<file path="src/rtl/tswitch_cfg_arbiter_if.sv">
// Requester handshake plus T-switch ctrl_reg bus for tswitch_cfg_arbiter.
// The arbiter takes the slave modport; requesters and the tswitch side take master.
interface tswitch_cfg_arbiter_if;
  logic [1:0]  req_valid;
  logic [3:0]  req_op;
  logic [15:0] req_addr;
  logic [15:0] req_wdata;
  logic [1:0]  req_ready;
  logic [1:0]  resp_valid;
  logic [7:0]  resp_rdata;
  logic        resp_err;
  logic [7:0]  ctrl_reg_addr;
  logic [7:0]  ctrl_reg_wdata;
  logic        ctrl_reg_rd;
  logic        ctrl_reg_en;
  logic [7:0]  ctrl_reg_rdata;

  modport master (
    output req_valid, req_op, req_addr, req_wdata, ctrl_reg_rdata,
    input  req_ready, resp_valid, resp_rdata, resp_err,
           ctrl_reg_addr, ctrl_reg_wdata, ctrl_reg_rd, ctrl_reg_en
  );

  modport slave (
    input  req_valid, req_op, req_addr, req_wdata, ctrl_reg_rdata,
    output req_ready, resp_valid, resp_rdata, resp_err,
           ctrl_reg_addr, ctrl_reg_wdata, ctrl_reg_rd, ctrl_reg_en
  );
endinterface

</file>
<file path="src/rtl/tswitch_cfg_arbiter.sv">
// Round-robin arbiter sharing the T-switch ctrl_reg port between two requesters,
// with optional deferral of write strobes to the 8 kHz frame boundary.
module tswitch_cfg_arbiter #(
  parameter int unsigned RD_LAT         = 2,
  parameter bit          ALIGN_TO_FRAME = 1'b1
) (
  input  logic                        clk_system,
  input  logic                        rst_n,
  input  logic                        frame_sync,
  tswitch_cfg_arbiter_if.slave        bus
);

  typedef enum logic [1:0] {
    OP_WR  = 2'b00,
    OP_RD  = 2'b01,
    OP_WV  = 2'b10,
    OP_RSV = 2'b11
  } op_e;

  typedef enum logic [2:0] {
    IDLE,
    WAIT_FRAME,
    WR,
    RD,
    RD_WAIT,
    RESP
  } state_e;

  localparam logic [2:0] RD_LAT_CNT = 3'(RD_LAT);

  state_e     state_q, state_d;
  logic [2:0] cnt_q, cnt_d;
  logic       rr_last_q;
  logic       gnt_q;
  op_e        op_q;
  logic [7:0] addr_q, wdata_q;
  logic [7:0] rdata_q;
  logic       err_q;
  logic [7:0] ctrl_addr_q, ctrl_wdata_q;

  logic       gnt_d;
  op_e        req_op_g;
  logic [7:0] req_addr_g, req_wdata_g;
  logic       accept, sample, strobe;

  // With both requesting, the one not served last wins; otherwise whoever asks.
  assign gnt_d       = (bus.req_valid == 2'b11) ? ~rr_last_q : bus.req_valid[1];
  assign req_op_g    = op_e'(gnt_d ? bus.req_op[3:2] : bus.req_op[1:0]);
  assign req_addr_g  = gnt_d ? bus.req_addr[15:8]  : bus.req_addr[7:0];
  assign req_wdata_g = gnt_d ? bus.req_wdata[15:8] : bus.req_wdata[7:0];

  // NOTE: every signal written here gets a default first so no path leaves it
  // unassigned, which would otherwise infer a latch.
  always_comb begin
    state_d = state_q;
    cnt_d   = cnt_q;
    accept  = 1'b0;
    sample  = 1'b0;
    case (state_q)
      IDLE: begin
        if (|bus.req_valid) begin
          accept = 1'b1;
          case (req_op_g)
            OP_WR, OP_WV: state_d = ALIGN_TO_FRAME ? WAIT_FRAME : WR;
            OP_RD:        state_d = RD;
            default:      state_d = RESP;
          endcase
        end
      end
      // A pulse in the acceptance cycle is seen while still in IDLE, so it is skipped.
      WAIT_FRAME: if (frame_sync) state_d = WR;
      WR:         state_d = (op_q == OP_WV) ? RD : RESP;
      RD: begin
        cnt_d   = RD_LAT_CNT;
        state_d = RD_WAIT;
      end
      RD_WAIT: begin
        cnt_d = cnt_q - 3'd1;
        if (cnt_q == 3'd1) begin
          sample  = 1'b1;
          state_d = RESP;
        end
      end
      RESP:    state_d = IDLE;
      default: state_d = IDLE;
    endcase
    strobe = (state_d == WR) || (state_d == RD);
  end

  // NOTE: reset is synchronous to clk_system, and all state uses non-blocking
  // assignments so every register samples pre-edge values.
  always_ff @(posedge clk_system) begin
    if (!rst_n) begin
      state_q <= IDLE;
      cnt_q   <= 3'd0;
    end else begin
      state_q <= state_d;
      cnt_q   <= cnt_d;
    end
  end

  always_ff @(posedge clk_system) begin
    if (!rst_n) begin
      rr_last_q    <= 1'b1;
      gnt_q        <= 1'b0;
      op_q         <= OP_WR;
      addr_q       <= 8'h00;
      wdata_q      <= 8'h00;
      rdata_q      <= 8'h00;
      err_q        <= 1'b0;
      ctrl_addr_q  <= 8'h00;
      ctrl_wdata_q <= 8'h00;
    end else begin
      if (accept) begin
        rr_last_q <= gnt_d;
        gnt_q     <= gnt_d;
        op_q      <= req_op_g;
        addr_q    <= req_addr_g;
        wdata_q   <= req_wdata_g;
        rdata_q   <= 8'h00;
        err_q     <= (req_op_g == OP_RSV);
      end
      if (sample) begin
        rdata_q <= bus.ctrl_reg_rdata;
        err_q   <= (op_q == OP_WV) && (bus.ctrl_reg_rdata != wdata_q);
      end
      // Bus address/data only move on a strobe so they hold between accesses.
      if (strobe) begin
        ctrl_addr_q  <= accept ? req_addr_g  : addr_q;
        ctrl_wdata_q <= accept ? req_wdata_g : wdata_q;
      end
    end
  end

  assign bus.req_ready      = accept ? (gnt_d ? 2'b10 : 2'b01) : 2'b00;
  assign bus.resp_valid     = (state_q == RESP) ? (gnt_q ? 2'b10 : 2'b01) : 2'b00;
  assign bus.resp_rdata     = rdata_q;
  assign bus.resp_err       = (state_q == RESP) && err_q;
  assign bus.ctrl_reg_en    = (state_q == WR) || (state_q == RD);
  assign bus.ctrl_reg_rd    = (state_q == RD);
  assign bus.ctrl_reg_addr  = ctrl_addr_q;
  assign bus.ctrl_reg_wdata = ctrl_wdata_q;

endmodule

</file>
<file path="src/flat_wrapper.sv">
// flat-port wrapper written by rule: the top's interface ports become plain ports
module tswitch_cfg_arbiter_flat 
#(
  parameter int unsigned RD_LAT         = 2,
  parameter bit          ALIGN_TO_FRAME = 1'b1
)
  (clk_system, rst_n, frame_sync, bus_req_valid, bus_req_op, bus_req_addr, bus_req_wdata, bus_ctrl_reg_rdata, bus_req_ready, bus_resp_valid, bus_resp_rdata, bus_resp_err, bus_ctrl_reg_addr, bus_ctrl_reg_wdata, bus_ctrl_reg_rd, bus_ctrl_reg_en);
  tswitch_cfg_arbiter_if bus_i ();
  input  logic clk_system;
  input  logic rst_n;
  input  logic frame_sync;
  input wire logic [$bits(bus_i.req_valid)-1:0] bus_req_valid;
  input wire logic [$bits(bus_i.req_op)-1:0] bus_req_op;
  input wire logic [$bits(bus_i.req_addr)-1:0] bus_req_addr;
  input wire logic [$bits(bus_i.req_wdata)-1:0] bus_req_wdata;
  input wire logic [$bits(bus_i.ctrl_reg_rdata)-1:0] bus_ctrl_reg_rdata;
  output wire logic [$bits(bus_i.req_ready)-1:0] bus_req_ready;
  output wire logic [$bits(bus_i.resp_valid)-1:0] bus_resp_valid;
  output wire logic [$bits(bus_i.resp_rdata)-1:0] bus_resp_rdata;
  output wire logic [$bits(bus_i.resp_err)-1:0] bus_resp_err;
  output wire logic [$bits(bus_i.ctrl_reg_addr)-1:0] bus_ctrl_reg_addr;
  output wire logic [$bits(bus_i.ctrl_reg_wdata)-1:0] bus_ctrl_reg_wdata;
  output wire logic [$bits(bus_i.ctrl_reg_rd)-1:0] bus_ctrl_reg_rd;
  output wire logic [$bits(bus_i.ctrl_reg_en)-1:0] bus_ctrl_reg_en;
  assign bus_i.req_valid = bus_req_valid;
  assign bus_i.req_op = bus_req_op;
  assign bus_i.req_addr = bus_req_addr;
  assign bus_i.req_wdata = bus_req_wdata;
  assign bus_i.ctrl_reg_rdata = bus_ctrl_reg_rdata;
  assign bus_req_ready = bus_i.req_ready;
  assign bus_resp_valid = bus_i.resp_valid;
  assign bus_resp_rdata = bus_i.resp_rdata;
  assign bus_resp_err = bus_i.resp_err;
  assign bus_ctrl_reg_addr = bus_i.ctrl_reg_addr;
  assign bus_ctrl_reg_wdata = bus_i.ctrl_reg_wdata;
  assign bus_ctrl_reg_rd = bus_i.ctrl_reg_rd;
  assign bus_ctrl_reg_en = bus_i.ctrl_reg_en;
  tswitch_cfg_arbiter #(.RD_LAT(RD_LAT), .ALIGN_TO_FRAME(ALIGN_TO_FRAME)) u_core (.clk_system(clk_system), .rst_n(rst_n), .frame_sync(frame_sync), .bus(bus_i));
endmodule
</file>
<file path="config.mk">
export PLATFORM = ihp-sg13g2
export DESIGN_NAME = tswitch_cfg_arbiter_flat
export DESIGN_NICKNAME = d
export VERILOG_FILES = /design/src/rtl/tswitch_cfg_arbiter_if.sv /design/src/rtl/tswitch_cfg_arbiter.sv /design/src/flat_wrapper.sv
export SDC_FILE = /design/constraint.sdc
export NUM_CORES = 1
export LEC_CHECK = 0
export ABC_AREA = 1
export BUFFER_PORTS_ARGS = -buffer_cell sg13g2_buf_2
export CORE_ASPECT_RATIO = 2
export CORE_MARGIN = 20
export CORE_UTILIZATION = 30
export CTS_CLUSTER_DIAMETER = 150
export DETAILED_ROUTE_END_ITERATION = 8
export PLACE_DENSITY_LB_ADDON = 0.25
export SYNTH_ARGS = -nofsm -noshare
export SYNTH_HDL_FRONTEND = slang
export SYNTH_SLANG_ARGS = --single-unit
</file>
<file path="constraint.sdc">
create_clock -name clk_system -period 3.1 [get_ports clk_system]
set_input_delay 0.93 -clock clk_system [delete_from_list [all_inputs] [get_ports clk_system]]
set_output_delay 0.93 -clock clk_system [all_outputs]
set_load 0.05 [all_outputs]
</file>
<file path="ihp-sg13g2_excerpts/config.mk">
# Some lines of ihp-sg13g2/config.mk
# The design's config.mk overrides what is set with ?=.
export DONT_USE_CELLS += \
sg13g2_lgcp_1 \
sg13g2_sighold \
sg13g2_slgcp_1 \
sg13g2_dfrbp_2
export MIN_ROUTING_LAYER    ?= Metal2
export MAX_ROUTING_LAYER    ?= Metal5
</file>
<file path="ihp-sg13g2_excerpts/tech.lef">
# Some lines of ihp-sg13g2/lef/sg13g2_tech.lef
LAYER Metal1
  TYPE ROUTING ;
  DIRECTION HORIZONTAL ;
  PITCH 0.42 ;
  WIDTH 0.16 ;
END Metal1
LAYER Metal2
  TYPE ROUTING ;
  DIRECTION VERTICAL ;
  PITCH 0.48 ;
  WIDTH 0.20 ;
END Metal2
LAYER Metal3
  TYPE ROUTING ;
  DIRECTION HORIZONTAL ;
  PITCH 0.42 ;
  WIDTH 0.20 ;
END Metal3
LAYER Metal4
  TYPE ROUTING ;
  DIRECTION VERTICAL ;
  PITCH 0.48 ;
  WIDTH 0.20 ;
END Metal4
LAYER Metal5
  TYPE ROUTING ;
  DIRECTION HORIZONTAL ;
  PITCH 0.42 ;
  WIDTH 0.20 ;
END Metal5
# Some lines of ihp-sg13g2/lef/sg13g2_stdcell.lef
SITE CoreSite
  CLASS CORE ;
  SIZE 0.48 BY 3.78 ;
END CoreSite
</file>
<file path="ihp-sg13g2_excerpts/setRC.tcl">
# Some lines of ihp-sg13g2/setRC.tcl
# kohm/um and pF/um, for estimates until the routed wires are extracted.
set_layer_rc -layer Metal2 -resistance 2.53519E-03 -capacitance 1.69121E-04
set_layer_rc -layer Metal3 -resistance 1.54329E-03 -capacitance 1.82832E-04
set_layer_rc -layer Metal4 -resistance 6.31424E-04 -capacitance 1.66454E-04
set_layer_rc -layer Metal5 -resistance 6.84051E-04 -capacitance 8.57431E-05
set_wire_rc -signal -resistance 2.07259E-03 -capacitance 1.73072E-04
set_wire_rc -clock -resistance 2.48603E-03 -capacitance 1.44812E-04
</file>
<file path="ihp-sg13g2_excerpts/cells.lib">
/* Parts of the Liberty data used for synthesis and timing (excerpt, values as in the source). It
   holds, for a selection of cell families, the type with the most total area after synthesis. Some
   cells of the worst setup path after layout are included. Some of that path's arcs have their
   delay table, with only the index points near the path's slews and loads. Everything else is left
   out. */
/* ihp-sg13g2/lib/sg13g2_stdcell_typ_1p20V_25C.lib */
library (sg13g2_stdcell_typ_1p20V_25C) {
  delay_model : table_lookup;
  capacitive_load_unit (1,pf);
  leakage_power_unit : "1pW";
  time_unit : "1ns";
  voltage_unit : "1V";
  nom_temperature : 25;
  nom_voltage : 1.2;
  operating_conditions (sg13g2_stdcell_typ_1p20V_25C) {
    process : 1;
    temperature : 25;
    voltage : 1.2;
  }
  lu_table_template (TIMING_DELAY_7x7ds1) {
    variable_1 : input_net_transition;
    variable_2 : total_output_net_capacitance;
  }
  cell (sg13g2_a21oi_1) {
    area : 9.072;
    cell_leakage_power : 114.477;
    pin (Y) {
      direction : "output";
      function : "!((A1*A2)+B1)";
    }
    pin (A1) {
      direction : "input";
      capacitance : 0.00301392;
      rise_capacitance : 0.00298592;
      fall_capacitance : 0.00304192;
    }
    pin (A2) {
      direction : "input";
      capacitance : 0.00304949;
      rise_capacitance : 0.00309582;
      fall_capacitance : 0.00300316;
    }
    pin (B1) {
      direction : "input";
      capacitance : 0.00287829;
      rise_capacitance : 0.0029488;
      fall_capacitance : 0.00280779;
    }
  }
  cell (sg13g2_buf_2) {
    area : 9.072;
    pin (X) {
      direction : "output";
      function : "A";
      timing () {
        related_pin : "A";
        timing_sense : positive_unate;
        timing_type : combinational;
        cell_rise (TIMING_DELAY_7x7ds1) {
          index_1 ("0.0186, 0.0966");
          index_2 ("0.001, 0.0468, 0.078");
          values ( \
            "0.0560683, 0.126202, 0.169967", \
            "0.0935084, 0.164723, 0.20844" \
          );
        }
      }
    }
    pin (A) {
      direction : "input";
      capacitance : 0.00261926;
      rise_capacitance : 0.002663;
      fall_capacitance : 0.00257552;
    }
  }
  cell (sg13g2_dfrbpq_1) {
    area : 48.9888;
    cell_leakage_power : 510.516;
    pin (Q) {
      direction : "output";
      function : "IQ";
    }
    pin (CLK) {
      direction : "input";
      capacitance : 0.00276968;
      rise_capacitance : 0.00296935;
      fall_capacitance : 0.00253673;
    }
    pin (D) {
      direction : "input";
      capacitance : 0.00141962;
      rise_capacitance : 0.00140953;
      fall_capacitance : 0.00142972;
    }
    pin (RESET_B) {
      direction : "input";
      capacitance : 0.00508666;
      rise_capacitance : 0.00509659;
      fall_capacitance : 0.00507838;
    }
    ff (IQ,IQN) {
      clear : "RESET_B'";
      clocked_on : "CLK";
      next_state : "D";
    }
  }
  cell (sg13g2_inv_1) {
    area : 5.4432;
    cell_leakage_power : 63.0032;
    pin (Y) {
      direction : "output";
      function : "!(A)";
      timing () {
        related_pin : "A";
        timing_sense : negative_unate;
        timing_type : combinational;
        cell_rise (TIMING_DELAY_7x7ds1) {
          index_1 ("0.0186, 0.0966, 0.174");
          index_2 ("0.001, 0.0234");
          values ( \
            "0.0205647, 0.0848969", \
            "0.0398334, 0.127379", \
            "0.0494593, 0.16103" \
          );
        }
      }
    }
    pin (A) {
      direction : "input";
      capacitance : 0.00286745;
      rise_capacitance : 0.0029192;
      fall_capacitance : 0.00281571;
    }
  }
  cell (sg13g2_nand2_1) {
    area : 7.2576;
    cell_leakage_power : 81.2456;
    pin (Y) {
      direction : "output";
      function : "!(A*B)";
    }
    pin (A) {
      direction : "input";
      capacitance : 0.00288593;
      rise_capacitance : 0.00292764;
      fall_capacitance : 0.00284422;
    }
    pin (B) {
      direction : "input";
      capacitance : 0.00297812;
      rise_capacitance : 0.00309603;
      fall_capacitance : 0.0028602;
    }
  }
  cell (sg13g2_nand2_2) {
    area : 10.8864;
    pin (Y) {
      direction : "output";
      function : "!(A*B)";
      timing () {
        related_pin : "A";
        timing_sense : negative_unate;
        timing_type : combinational;
        cell_fall (TIMING_DELAY_7x7ds1) {
          index_1 ("0.174, 0.3294");
          index_2 ("0.001, 0.0468");
          values ( \
            "0.0604594, 0.205843", \
            "0.0763355, 0.262417" \
          );
        }
      }
    }
    pin (A) {
      direction : "input";
      capacitance : 0.00559162;
      rise_capacitance : 0.00568422;
      fall_capacitance : 0.00549903;
    }
    pin (B) {
      direction : "input";
      capacitance : 0.00571313;
      rise_capacitance : 0.00595231;
      fall_capacitance : 0.00547395;
    }
  }
  cell (sg13g2_nor2_1) {
    area : 7.2576;
    pin (Y) {
      direction : "output";
      function : "!(A+B)";
      timing () {
        related_pin : "A";
        timing_sense : negative_unate;
        timing_type : combinational;
        cell_fall (TIMING_DELAY_7x7ds1) {
          index_1 ("0.0186, 0.0966");
          index_2 ("0.001, 0.0234");
          values ( \
            "0.025147, 0.0766595", \
            "0.0514367, 0.123247" \
          );
        }
      }
    }
    pin (A) {
      direction : "input";
      capacitance : 0.00304068;
      rise_capacitance : 0.00301218;
      fall_capacitance : 0.00306918;
    }
    pin (B) {
      direction : "input";
      capacitance : 0.00291906;
      rise_capacitance : 0.00299277;
      fall_capacitance : 0.00284534;
    }
  }
  cell (sg13g2_nor2b_1) {
    area : 9.072;
    cell_leakage_power : 130.258;
    pin (Y) {
      direction : "output";
      function : "!(A+!B_N)";
    }
    pin (A) {
      direction : "input";
      capacitance : 0.00292348;
      rise_capacitance : 0.00299738;
      fall_capacitance : 0.00284958;
    }
    pin (B_N) {
      direction : "input";
      capacitance : 0.00226593;
      rise_capacitance : 0.00229613;
      fall_capacitance : 0.00223574;
    }
  }
  cell (sg13g2_nor3_2) {
    area : 16.3296;
    pin (Y) {
      direction : "output";
      function : "!(A+B+C)";
      timing () {
        related_pin : "B";
        timing_sense : negative_unate;
        timing_type : combinational;
        cell_rise (TIMING_DELAY_7x7ds1) {
          index_1 ("0.0186, 0.0966, 0.174");
          index_2 ("0.001, 0.0468");
          values ( \
            "0.0646975, 0.269395", \
            "0.0892436, 0.298488", \
            "0.103805, 0.324675" \
          );
        }
      }
    }
    pin (A) {
      direction : "input";
      capacitance : 0.00575969;
      rise_capacitance : 0.00569391;
      fall_capacitance : 0.00582547;
    }
    pin (B) {
      direction : "input";
      capacitance : 0.0057518;
      rise_capacitance : 0.00575015;
      fall_capacitance : 0.00575344;
    }
    pin (C) {
      direction : "input";
      capacitance : 0.00557185;
      rise_capacitance : 0.00574315;
      fall_capacitance : 0.00540054;
    }
  }
}
</file>
Word level (Yosys, flattened, before mapping)
Cells that the tools add are included.
- flip-flop bits (word level): 51
- latch bits: 0
- RAM bits: 0
- bits in read-only memories: 0
- input bits: 49
- memories kept: 0
- add/sub/neg operators: 1
- multipliers: 0
- div/mod/pow operators: 0
- order comparisons: 0
- equality and inequality tests: 14
- shift-type cells: 0
- mux-type cells: 25
- bitwise gates (word level): 1
- reductions and logical operators: 10
- operator list (kind ; count):
    two-way mux 8 bit ; 6
    one-hot mux 3 bit (5 select lines) ; 1
    == test 3 x 2 -> 1 bit (second input constant) ; 4
    two-way mux 3 bit ; 4
    one-hot mux 3 bit (2 select lines) ; 2
    two-way mux 2 bit ; 5
    == test 2 bit (second input constant) ; 4
    != test 8 bit ; 1
    two-way mux 1 bit ; 7
    == test 3 x 1 -> 1 bit (second input constant) ; 2
    == test 3 bit (second input constant) ; 2
    nonzero test 2 bit ; 2
    OR reduction 2 bit ; 2
    zero test 3 bit ; 1
    subtractor 3 x 1 -> 3 bit (second input constant) ; 1
    == test 2 x 1 -> 1 bit (second input constant) ; 1
    logical AND 1 bit ; 2
    zero test 2 bit ; 1
    logical OR 1 bit ; 2
    NOT 1 bit ; 1

Depth between registers and ports, before layout
- depth after elaboration: 10
- gate-level depth with buffers: 10
- gate-level depth less buffers: 10

Least setup slack after synthesis
OpenSTA, ideal clock, no wires.
- path kind: input port to output port
- start: in bus_req_valid[1]
- end: out bus_req_ready[0]
- arrival: 1540 ps
- data required time: 2170 ps
- slack: 630 ps
- cell stages on the path: 6
- buffers on the path: 2
- path through: nor2_1 nor3_2 buf_8 nand2_2 buf_4 inv_1
- cells in the longest elaborated chain, start to end: 4
- elaborated cells on any way between the ends: 7
- ends and longest elaborated chain (element ; line ; RTL):
    start, declared ; flat_wrapper.sv:12 ; input wire logic [$bits(bus_i.req_valid)-1:0] bus_req_valid;
    == test 2 bit / OR reduction 2 bit (equally long branches) ; tswitch_cfg_arbiter.sv:47, tswitch_cfg_arbiter.sv:61 ;
    two-way mux 1 bit (on tied branches) ; tswitch_cfg_arbiter.sv:47, tswitch_cfg_arbiter.sv:61 ;
    two-way mux 2 bit / two-way mux 1 bit (equally long branches) ; tswitch_cfg_arbiter.sv:135, tswitch_cfg_arbiter.sv:59 ;
    two-way mux 2 bit (*) ; tswitch_cfg_arbiter.sv:135 ; assign bus.req_ready = accept ? (gnt_d ? 2'b10 : 2'b01) : 2'b00;
    end, declared ; flat_wrapper.sv:17 ; output wire logic [$bits(bus_i.req_ready)-1:0] bus_req_ready;
Every way passes the cells marked *; elsewhere a longest branch is shown, timed or not.

Final worst setup path
Ends and elaborated chain as after synthesis.

Cells and area after synthesis, for the excerpt's cell types
- cells by type (cell ; count ; area (um^2)):
    dfrbpq_1 ; 51 ; 2498.4
    nand2_1 ; 70 ; 508.0
    nor2b_1 ; 39 ; 353.8
    nor2_1 ; 44 ; 319.3
    inv_1 ; 38 ; 206.8
    a21oi_1 ; 19 ; 172.4
    buf_2 ; 6 ; 54.4
    nand2_2 ; 5 ; 54.4
    nor3_2 ; 1 ; 16.3
    types not in the excerpt (15) ; 86 ; 872.7
    all cells ; 359 ; 5056.7

Worst setup path after layout, arc by arc
With extracted wires. A load is pins plus wire; the timer also models wire resistance, so a delay can differ from the table's value at that load.
- path kind: input port to output port
- arrival at the input port: 0.9300 ns
- arcs (cell ; timing arc ; edges ; input wire delay (ns) ; input slew (ns) ; output load (pF) ; arc delay (ns)):
    buf_2 ; A -> X ; rise -> rise ; 0.0000 ; 0.0001 ; 0.0215 ; 0.0784
    nor2_1 ; A -> Y ; rise -> fall ; 0.0003 ; 0.0530 ; 0.0105 ; 0.0624
    nor3_2 ; B -> Y ; fall -> rise ; 0.0001 ; 0.0474 ; 0.0263 ; 0.1876
    nand2_2 ; A -> Y ; rise -> fall ; 0.0002 ; 0.1960 ; 0.0136 ; 0.1044
    inv_1 ; A -> Y ; fall -> rise ; 0.0001 ; 0.0778 ; 0.0047 ; 0.0488
    buf_2 ; A -> X ; rise -> rise ; 0.0000 ; 0.0378 ; 0.0560 ; 0.1477
- arrival: 1.5613 ns
- data required time: 2.1700 ns
- slack: 0.6087 ns

==> metrics.txt <==
post-synthesis sequential area ratio 0.4941; Worst Skew 0.003185 ns; run status completed; FF-to-FF End u_core.bus.resp_rdata[0]$_SDFFE_PN0P_; critical path peak fanout 6; reg-to-reg setup timing slack 1.78 ns; CTS H-Tree Depth 3; register area 2498 sq um; port bufs 79; cell count after synthesis 359; worst vdd ir 2.168 mV; HP Start u_core.bus.resp_rdata[7]$_SDFFE_PN0P_; Slew HR 0.8749; boundary pin count 80; leak pwr 629.5 nW; cts repair resizes 0; Multi-input gate area 2152 sq um; die width 131.8 um; number of antenna violations at the first check in global routing 0; proportion of layout cells with a drive suffix above 1 0.1965; Initial Utilization 0.3121; Overflow after GRT 0; Internal 1.469 mW; switching share of power 0.2825; worst flop-to-flop path startpoint u_core.state_q[0]$_SDFF_PN0_; worst slack, placed 0.6177 ns; Rows 47; max-cap violation count 0; Tot Pwr 2.048 mW; Finished Layout Cells 509; global-route wire length before repair 18.30 mm; Synth Register Bits 51; Tightest Hold Check Type flip-flop to flip-flop; CTS Sinks 51; number of global-route vias before repair 2728; Worst Path Arrival 1.56 ns; Crit Path Category input pin to output pin; sequential share of power 0.535; Power Dens Cells 321.6 nW/um^2; pin count of the biggest net entering global routing 9; max-fanout violation count 0; complex-gate fraction of the synthesized area 0.06673; post-synthesis cell area 5057 sq um; xor/xnor share of the synthesized area 0.02296; Core Area 16200 sq um; full die area 29470 sq um; final net count 555; Final Util 0.3931; Setup TNS 0 ns; syn_area_per_cell 14.09 sq um; main combinational cell family by area after synthesis simple AND/OR/NAND/NOR gates; Worst setup SP type input pin; vias 2520; filler cell count in the final layout 1105; Min-Delay Path Depth 2; sw power 0.5786 mW; simple-gate share of the synthesized area 0.3358; # diodes 0; hold buffer count at CTS 0; via/cell ratio 4.951; Placer Congestion 0.5394; proportion of synthesized area in mux cells 0; gr usage total 0.05783; clk buf depth 2; final setup vio count 0; Fmax 401.4 MHz; final worst path period need 2.491 ns; worst-case reg-to-reg path depth 8; CTS tree built; Combinational Power Share 0.278; worst skew pair latency 0.18 ns; # placed instances 495; RSZ-0062 raised after global routing false; postcts setup bufs 0; Inserted Clock Buffers 9; final worst path period share 0.8036; drt pass-1 iters 4; Root Buffer buf_8; Worst-path clk slew 0.03 ns; synthesis-to-finish area growth 25.94%; final setup margin 0.6087 ns; synth warn 1; worst-margin pin slew 0.3136 ns; WL/cell 23.14 um; DRC Markers 0; element type at the critical path end output pin; Netlist cell types 24; Tapcell Cnt 0; Pins Over Slew Limit 0; dpl hpwl 9.807 mm; Die Y 223.6 um; First DRT Iteration DRCs 91; Final ANT Viol Nets 0; post-detailed-routing wire length 11.78 mm; Final Hold Fails 0; CP Data Required Time 2.17 ns; Worst Hold Path EP u_core.bus.resp_rdata[7]$_SDFFE_PN0P_; Clk pwr share 0.187
-- flip-flops by register name, summed over array words and instances (netlist names) --
name	cells
u_core.addr_q	8
u_core.bus.ctrl_reg_addr	8
u_core.bus.ctrl_reg_wdata	8
u_core.bus.resp_rdata	8
u_core.wdata_q	8
u_core.cnt_q	3
u_core.state_q	3
u_core.op_q	2
u_core.err_q	1
u_core.gnt_q	1
u_core.rr_last_q	1
-- metal layers --
layer / routed length [um] / vias to the layer above / track usage / share of wire
Metal5: 0 / - / 0 / 0
Metal2: 6457 / 1079 / 0.1510 / 0.55
Metal4: 139 / 0 / 0 / 0.012
Metal3: 5183 / 32 / 0.08770 / 0.44
Metal1: - / 1409 / - / -
-- power groups by stage --
stage / registers, mW / clock network [mW] / logic (mW)
6_report: 1.10 / 0.384 / 0.569
5_1_grt: 1.10 / 0.421 / 0.637
4_1_cts: 1.10 / 0.398 / 0.578
3_5_place_dp: 1.11 / 0 / 0.575
3_3_place_gp: 1.10 / 0 / 0.569
2_1_floorplan: 1.17 / 0 / 0.346
-- placed cells by master, fill, tap and decap left out, types with 5 or more instances in the layout --
cell type and count:
a21oi_1 19, xnor2_1 8, nand2_2 5, o21ai_1 17, dfrbpq_1 51, buf_2 79
nand3_1 35, tiehi 51, inv_1 43, buf_1 22, nor2_1 44, nand2_1 70
nor2b_1 39, buf_8 9
-- per-stage QoR --
step	area, sq um	hold WS, ns
final	6369	0.2973
after global placement	6129	0.2897
after floorplan	5420	0.2835
after global routing	6369	0.3157
after detailed placement	6129	0.2921
after CTS	6369	0.3033
-- Yosys cell counts --
cell type  instances  area, sq um
a21oi_1           19        172.4
a22oi_1            1        10.85
buf_1              5        36.29
buf_2              6        54.43
buf_4              2        29.03
buf_8              2        47.17
dfrbpq_1          51         2498
inv_1             38        206.8
inv_2              2        14.52
inv_4              1        10.89
nand2_1           70        508.0
nand2_2            5        54.43
nand2b_1           3        27.22
nand2b_2           1        14.52
nand3_1           35        317.5
nand3b_1           3        38.10
nor2_1            44        319.3
nor2_2             2        21.77
nor2b_1           39        353.8
nor3_1             3        27.22
nor3_2             1        16.33
o21ai_1           17        154.2
tiehi              1        7.258
xnor2_1            8        116.1
-- kinds of logic (layout without fill, tap and decap cells) --
family | Yosys count | in the layout
other cells | 1 | 51
xor+xnor | 8 | 8
simple gates | 206 | 206
compound gates | 37 | 37
buf+inv | 56 | 156
flops | 51 | 51
-- how the worst max path moves through the flow --
stage | start | to | slack, ns
detailed placement | bus_req_valid[1] | bus_req_ready[0] | 0.62
global route | bus_req_valid[1] | bus_req_ready[0] | 0.54
floorplan | bus_req_valid[1] | bus_req_ready[0] | 0.63
CTS | bus_req_valid[1] | bus_req_ready[0] | 0.62
finish | bus_req_valid[1] | bus_req_ready[0] | 0.61
global placement | bus_req_valid[1] | bus_req_ready[0] | 0.64
-- worst max-delay path: stages --
cell and delay, ns:
buf_2 0.08, nor2_1 0.06, nor3_2 0.19, nand2_2 0.10, inv_1 0.05, buf_2 0.15
-- layout make-up --
type	instances	share of cell area
clock inverter	5	0.004274
tie	51	0.05812
timing repair buffer	101	0.1376
multi-input combinational	251	0.3379
clock buffer	9	0.03333
sequential	51	0.3923
inverter	41	0.03647
Power figures use the tool's default switching activity.
